`src/rtl/clock_tick_pkg.sv`:
```
// Shared types and constants for the slow-clock tick receiver.
package clock_tick_pkg;

  // Receiver life cycle: waiting for a first edge, measuring, stable, or starved of edges.
  typedef enum logic [1:0] {
    IDLE    = 2'd0,
    MEASURE = 2'd1,
    LOCKED  = 2'd2,
    LOST    = 2'd3
  } tick_state_t;

  localparam int CNT_W_DEFAULT = 28;

  // True in the states where rises produce period samples and the timeout is armed.
  function automatic logic is_tracking(input tick_state_t s);
    return (s == MEASURE) || (s == LOCKED);
  endfunction

endpackage

```
`src/rtl/clock_tick_receiver_edge_sync.sv`:
```
// edge_sync: brings an asynchronous level into the clk domain through a
// SYNC_STAGES flop chain, then compares the synchronised level with its
// one-cycle-old copy to produce combinational rise/fall strobes.
module edge_sync #(
  parameter int SYNC_STAGES = 2
) (
  input  logic clk,
  input  logic reset,
  input  logic din,
  output logic rise,
  output logic fall
);

  logic [SYNC_STAGES-1:0] chain;
  logic                   prev;

  // Synchroniser chain plus the delayed copy used for edge detection.
  always_ff @(posedge clk) begin
    if (reset) begin
      chain <= '0;
      prev  <= 1'b0;
    end else begin
      chain <= {chain[SYNC_STAGES-2:0], din};
      prev  <= chain[SYNC_STAGES-1];
    end
  end

  assign rise = chain[SYNC_STAGES-1] & ~prev;
  assign fall = ~chain[SYNC_STAGES-1] & prev;

endmodule

```
`src/rtl/clock_tick_receiver.sv`:
```
// clock_tick_receiver: turns the divided game clock into one-cycle tick
// enables in the clock_in domain, measures its period and tracks lock/loss.
// Optional feature macro: TICK_PERIOD_MEAS_EN enables period measurement and
// the tolerance check; without it every rise is accepted and period reads 0.
// The state output exposes the FSM for debug and checkers.
module clock_tick_receiver
  import clock_tick_pkg::*;
#(
  parameter int SYNC_STAGES = 2,
  parameter int CNT_W       = CNT_W_DEFAULT,
  parameter int TIMEOUT     = 4096,
  parameter int LOCK_EDGES  = 3,
  parameter int TOL         = 4
) (
  input  logic             clock_in,
  input  logic             reset,
  input  logic             slow_clk_in,
  output logic             tick,
  output logic             locked,
  output logic             lost,
  output logic [CNT_W-1:0] period,
  output logic             period_valid,
  output tick_state_t      state
);

  localparam int               LOCK_W      = $clog2(LOCK_EDGES + 1);
  localparam logic [LOCK_W-1:0] LOCK_FULL  = LOCK_W'(LOCK_EDGES);
  localparam logic [CNT_W-1:0] CNT_TIMEOUT = CNT_W'(TIMEOUT);
  localparam logic [CNT_W-1:0] CNT_MAX     = '1;

  logic              rise;
  logic              unused_fall;
  logic [CNT_W-1:0]  count;
  logic [LOCK_W-1:0] lock_cnt;
  logic [LOCK_W-1:0] lock_next;
  tick_state_t       state_next;
  logic              accepted;

  edge_sync #(
    .SYNC_STAGES(SYNC_STAGES)
  ) u_sync (
    .clk   (clock_in),
    .reset (reset),
    .din   (slow_clk_in),
    .rise  (rise),
    .fall  (unused_fall)
  );

  // Cycles since the last rise: restarts at 1 on a rise, sticks at all-ones.
  always_ff @(posedge clock_in) begin
    if (reset) begin
      count <= '0;
    end else if (rise) begin
      count <= CNT_W'(1);
    end else if (count != CNT_MAX) begin
      count <= count + CNT_W'(1);
    end
  end

  // Registered tick: one pulse per detected rise, in every state.
  always_ff @(posedge clock_in) begin
    if (reset) begin
      tick <= 1'b0;
    end else begin
      tick <= rise;
    end
  end

  // State and lock-count registers.
  always_ff @(posedge clock_in) begin
    if (reset) begin
      state    <= IDLE;
      lock_cnt <= '0;
    end else begin
      state    <= state_next;
      lock_cnt <= lock_next;
    end
  end

  // Next state: a rise always beats a timeout landing in the same cycle.
  always_comb begin
    state_next = state;
    lock_next  = lock_cnt;
    case (state)
      IDLE, LOST: begin
        // The rise that (re)starts measurement has no valid reference.
        if (rise) state_next = MEASURE;
      end
      MEASURE, LOCKED: begin
        if (rise) begin
          if (accepted) begin
            if (lock_cnt != LOCK_FULL) lock_next = lock_cnt + LOCK_W'(1);
          end else begin
            lock_next = '0;
          end
          state_next = (lock_next == LOCK_FULL) ? LOCKED : MEASURE;
        end else if (count == CNT_TIMEOUT) begin
          state_next = LOST;
          lock_next  = '0;
        end
      end
      default: state_next = IDLE;
    endcase
  end

  assign locked = (state == LOCKED);
  assign lost   = (state == LOST);

`ifdef TICK_PERIOD_MEAS_EN
  localparam logic [CNT_W:0] TOL_LIM = (CNT_W + 1)'(TOL);

  logic               capture;
  logic signed [CNT_W:0] diff;
  logic [CNT_W:0]     mag;

  // A period is sampled only on rises that close a measured interval.
  assign capture = rise & is_tracking(state);

  // |count - previous period| with one extra bit so the sign survives.
  always_comb begin
    diff     = $signed({1'b0, count}) - $signed({1'b0, period});
    mag      = diff[CNT_W] ? $unsigned(-diff) : $unsigned(diff);
    accepted = (mag <= TOL_LIM);
  end

  // Period register doubles as the previous-period reference.
  always_ff @(posedge clock_in) begin
    if (reset) begin
      period       <= '0;
      period_valid <= 1'b0;
    end else begin
      period_valid <= capture;
      if (capture) period <= count;
    end
  end
`else
  // Tolerance has no meaning without period measurement.
  localparam int unused_tol = TOL;

  assign accepted     = 1'b1;
  assign period       = '0;
  assign period_valid = 1'b0;
`endif

endmodule

```
`config.mk`:
```
export PLATFORM = asap7
export DESIGN_NAME = clock_tick_receiver
export DESIGN_NICKNAME = d
export VERILOG_FILES = /design/src/rtl/clock_tick_pkg.sv /design/src/rtl/clock_tick_receiver_edge_sync.sv /design/src/rtl/clock_tick_receiver.sv
export SDC_FILE = /design/constraint.sdc
export NUM_CORES = 1
export LEC_CHECK = 0
export BUFFER_PORTS_ARGS = -buffer_cell BUFx4_ASAP7_75t_R
export CAP_MARGIN = 15
export CORE_MARGIN = 1.2
export CORE_UTILIZATION = 34
export CORNER = BC
export CTS_CLUSTER_DIAMETER = 15
export DETAILED_ROUTE_END_ITERATION = 10
export PLACE_DENSITY = 0.58
export SYNTH_ARGS = -nofsm -noshare
export SYNTH_HDL_FRONTEND = slang
export SYNTH_SLANG_ARGS = --single-unit
```
`constraint.sdc`:
```
# times in ps, capacitances in fF
create_clock -name clock_in -period 259 [get_ports clock_in]
set_input_delay 0 -clock clock_in [delete_from_list [all_inputs] [get_ports clock_in]]
set_output_delay 0 -clock clock_in [all_outputs]
set_load 1 [all_outputs]
```
# Word level (Yosys, flattened, before mapping)
# Cells that the tools add are included.
[op_classes]
add_sub_neg = 2
multipliers = 0
div = 0
magnitude_cmp = 0
n_eq_ne = 9
shifts = 0
n_mux = 12
bitwise = 2
n_reduce_logical = 8
[op_table]
columns = ["operator", "n"]
rows = [
  ["$add A28 B1 Y28 const B", 1],
  ["$eq A28 B13 Y1 const B", 1],
  ["$ne A28 B28 Y1 const B", 1],
  ["$mux W2", 9],
  ["$eq A2 B2 Y1 const B", 3],
  ["$reduce_or A2 Y1", 3],
  ["$ne A2 B2 Y1 const B", 2],
  ["$pmux W2 S2", 1],
  ["$reduce_and A2 Y1", 2],
  ["$reduce_bool A2 Y1", 2],
  ["$ne A3 B3 Y1 const B", 1],
  ["$add A2 B1 Y2 const B", 1],
  ["$eq A2 B1 Y1 const B", 1],
  ["$logic_not A2 Y1", 1],
  ["$mux W1", 2],
  ["$and A1 B1 Y1", 1],
  ["$not A1 Y1", 1],
]
[word_totals]
reg_bits = 36
latchBits = 0
ramBits = 0
rom_bits = 0
out_inout_bits = 34
word_cells = 40
memories = 0

# Longest topological paths before layout
[depth]
ltp_word = 8
depth_mapped = 8
mapped_depth_nobuf = 5

# By module
# A second synthesis with hierarchy kept.
[unflattened]
cells_unflattened = 230
hier_area_um2 = 28.854
[by_module_without_submodules]
columns = ["module", "instances", "cells_each", "area_per_inst_um2", "seq_area_each_um2"]
rows = [
  ["clock_tick_receiver", 1, 220, 27.308, 9.623],
  ["edge_sync", 1, 10, 1.545, 0.875],
]

# Worst setup path after synthesis
# No wires, ideal clock.
[synth_timing]
path_type = "reg2reg"
from = "register count[17]"
to = "register count[25]"
setup_time_ps = 15.1
arrival_time_ps = 210.4
required_time_ps = 243.9
path_slack_ps = 33.6
stages_incl_launch_ff = 6
n_path_buf = 0
cell_sequence = "DFFHQNx1 > OR5x2 > OR3x1 > OR5x1 > XOR2x2 > OA21x2"
[synth_between]
elab_chain_len = 1
word_cells_on_any_way = 2
classes_between = "1 x add/sub; 1 x eq/ne"
[synth_lines]
columns = ["item", "line_no", "text"]
rows = [
  ["start: declaration", "clock_tick_receiver.sv:33", "logic [CNT_W-1:0] count;"],
  ["start signal: assignment", "clock_tick_receiver.sv:56", "count <= count + CNT_W'(1);"],
  ["$add A28 B1 Y28 / $ne A28 B28 Y1 (equally long branches)", "clock_tick_receiver.sv:56, clock_tick_receiver.sv:55", ""],
]
# Parallel ways exist; a longest one is shown, timed or not.
# A chain may end at the register's enable or synchronous reset.

# Final worst setup path
[layout_timing]
from = "register count[2]"
to = "register count[12]"
# The elaborated chain is that of the path after synthesis.

==> results.sh <==
export IMPL_status="completed"
export IMPL_wirelength_um=475
export IMPL_ant_nets=0
export IMPL_multi_input_area_um2=13.6
export IMPL_grt_total_usage_pct=4.42
export IMPL_die_area_um2=131
export IMPL_cap_viol_max_count=0
export IMPL_cts_tree="built"
export IMPL_layout_commonest_cell="DFFHQNx1"
export IMPL_fmax_mhz=4180
export IMPL_critPathRequiredTime_ps=290
export IMPL_cp_slowest_stage_delay_ps=50
export IMPL_grt_overflow_total=0
export IMPL_clkPwrFrac_pct=39.7
export IMPL_htreeDepth=2
export IMPL_vias_per_cell=5.98
export IMPL_netSwitchingFraction_pct=22.5
export IMPL_syn_area_per_cell_um2=0.129
export IMPL_num_fill_cells=393
export IMPL_mostFrequentLayoutCells="36 x DFFHQNx1, 29 x TIELOx1, 17 x INVx1, 12 x BUFx2"
export IMPL_synth_seq_cells=36
export IMPL_seq_area_frac_synth_pct=37.8
export IMPL_worstHoldEndpoint="lock_cnt[0]"
export IMPL_drt_iter0_markers=36
export IMPL_path_class="flip-flop to flip-flop"
export IMPL_clock_skew_ps=2.94
export IMPL_seqPwrFrac_pct=53.2
export IMPL_yosysWarnings=1
export IMPL_cp_start_kind="flip-flop"
export IMPL_drive_above_1_share_pct=30.9
export IMPL_worstMarginPinSlew_ps=103
export IMPL_timing_rr_end="count[12]"
export IMPL_powerDensity_nw_per_um2=13000
export IMPL_whs_path_depth=5
export IMPL_synth_cell_type_count=33
export IMPL_dr_total_vias=1795
export IMPL_io_pins=37
export IMPL_ctsResizeCount=0
export IMPL_peakVddDrop_mv=2.81
export IMPL_cp_slowest_cell="DFFHQNx1"
export IMPL_port_buffers=7
export IMPL_path_buf_inv=0
export IMPL_grt_pass1_wl_um=774
export IMPL_die_h_um=11.4
export IMPL_rrSetupSlack_ps=20
export IMPL_globalplace_congestion=0.512
export IMPL_maxSlewViolCount=0
export IMPL_internal_power_w=0.000311
export IMPL_cts_num_sinks=36
export IMPL_insertion_delay_ps=38
export IMPL_cts_reportedPaths_clkPinSlew_ps=25
export IMPL_die_x_um=11.4
export IMPL_numCtsBuffers=5
export IMPL_holdCritStartpoint="reset"
export IMPL_worst_r2r_cell_count=5
export IMPL_grt_pass1_vias=1659
export IMPL_rows=32
export IMPL_regToRegStartpoint="count[2]"
export IMPL_nets=238
export IMPL_relSlewSlack_pct=67.7
export IMPL_wl_per_cell_um=1.58
export IMPL_drc=0
export IMPL_diodes=0
export IMPL_crit_top_cell="OR3x1"
export IMPL_crit_chain="OR5x1, OR3x1, OAI21x1, OR3x1, AND3x2"
export IMPL_cp_end_kind="flip-flop"
export IMPL_dp_hpwl_um=357
export IMPL_grt_max_degree=22
export IMPL_core_area_um2=77.4
export IMPL_fin_crit_ps=239
export IMPL_finalSetupTns_ps=0
export IMPL_final_util_pct=39.9
export IMPL_clockBufferDepth=2
export IMPL_setup_violations_final=0
export IMPL_regArea_um2=10.5
export IMPL_syn_inst=215
export IMPL_hold_class="input pin to flip-flop"
export IMPL_critPathMaxFanout=8
export IMPL_cp_top_family="simple AND/OR/NAND/NOR gates"
export IMPL_leakagePower_nw=18.5
export IMPL_rsz0062_at_grt="no"
export IMPL_switchingPower_w=0.0000902
export IMPL_final_hold_viol_count=0
export IMPL_syn_area_um2=27.8
export IMPL_min_period_over_period_pct=92.5
export IMPL_cts_root_buf="BUFx2"
export IMPL_syn_to_final_growth_pct=11.2
export IMPL_floorplan_initialDensity_pct=35.9
export IMPL_drt_pass1_iter_count=2
export IMPL_cp_arrival_ps=270
export IMPL_pwr_share_comb_pct=7.0
[power groups by stage]
stage               Combinational [W]  Clock [W]  Sequential (W)
global placement            0.0000259          0        0.000222
detailed placement          0.0000257          0        0.000222
floorplan                   0.0000296          0        0.000223
global route                0.0000301   0.000169        0.000214
CTS                         0.0000280   0.000162        0.000214
finish                      0.0000282   0.000160        0.000214
[synth_stat cells]
library cell	count	area (µm²)
AND2x2	11	0.962
AND3x1	8	0.700
AND3x2	2	0.204
AND4x1	7	0.714
AND5x1	2	0.233
AO21x1	3	0.262
AO221x1	1	0.146
AOI211x1	5	0.875
AOI21x1	5	0.583
BUFx2	34	2.48
BUFx3	2	0.175
BUFx6f	2	0.292
DFFHQNx1	36	10.5
INVx1	17	0.744
NAND2x1	4	0.350
NAND3x1	1	0.160
NOR2x1	8	0.700
NOR2x2	1	0.146
NOR3x1	2	0.321
OA211x2	9	1.05
OA21x2	9	0.919
OAI21x1	11	1.28
OR2x2	2	0.175
OR3x1	8	0.700
OR3x4	1	0.131
OR4x1	9	0.919
OR5x1	5	0.583
OR5x2	1	0.131
TIELOx1	1	0.0437
XNOR2x1	1	0.175
XNOR2x2	3	0.481
XOR2x1	1	0.175
XOR2x2	3	0.481
[worst reg2reg max path, delay by kind of cell, from the launching register on]
kind | cells | stage delay [ps]
AND/OR/NAND/NOR | 4 | 140
flip-flops | 1 | 50
AO/OA/AOI/OAI | 1 | 42
[kinds of logic after synthesis]
family | synth area share (%)
AND/OR/NAND/NOR | 25.7
buffers and inverters | 13.3
AO/OA/AOI/OAI | 18.4
flip-flops | 37.8
XOR/XNOR | 4.72
other | 0.157
[worst max path at each step]
stage,start,to,depth (start not counted)
final,count[2],count[12],5
after global routing,count[2],count[12],5
after CTS,count[2],count[12],5
after detailed placement,count[2],count[12],5
after global placement,count[2],count[12],5
after floorplan,count[17],count[25],5
[cell type report]
class                      count  share of cell area, %
multi-input combinational    123                   43.9
sequential                    36                   34.0
timing repair buffer          23                   6.51
tap                           64                   6.04
tie                           29                   4.11
clock buffer                   8                   3.07
inverter                      17                   2.41
[per-layer routing]
| metal | global-route usage, % | routed length, µm | vias to the layer above |
|---|---|---|---|
| M5 | 1.36 | 17 | 0 |
| M1 | - | - | 733 |
| M4 | 1.85 | 28 | 26 |
| M3 | 8.24 | 215 | 87 |
| M7 | 0 | 0 | - |
| M2 | 10.1 | 213 | 949 |
| M6 | 0 | 0 | 0 |
[timing repair]
action | CTS | global route
hold buffers | 7 | 0
hold endpoints to repair | 7 | 0
setup buffers | 0 | 0
[flip-flops by register name, summed over array words and instances (netlist names)]
name	cells
count	28
lock_cnt	2
state	2
u_sync.chain	2
tick	1
u_sync.prev	1
[stage by stage]
step | hold WS (ps) | setup WS, ps | instances | total power, W | cell area (µm²)
2_1_floorplan | 2.15 | 33.6 | 243 | 0.000253 | 29.0
3_3_place_gp | 17.5 | 23.5 | 285 | 0.000248 | 29.4
3_5_place_dp | 17.9 | 19.7 | 285 | 0.000248 | 29.4
4_1_cts | 10.9 | 21.3 | 300 | 0.000404 | 30.9
5_1_grt | 9.97 | 11.4 | 300 | 0.000413 | 30.9
6_report | 11.2 | 19.5 | 300 | 0.000401 | 30.9
Power figures use the tool's default switching activity.
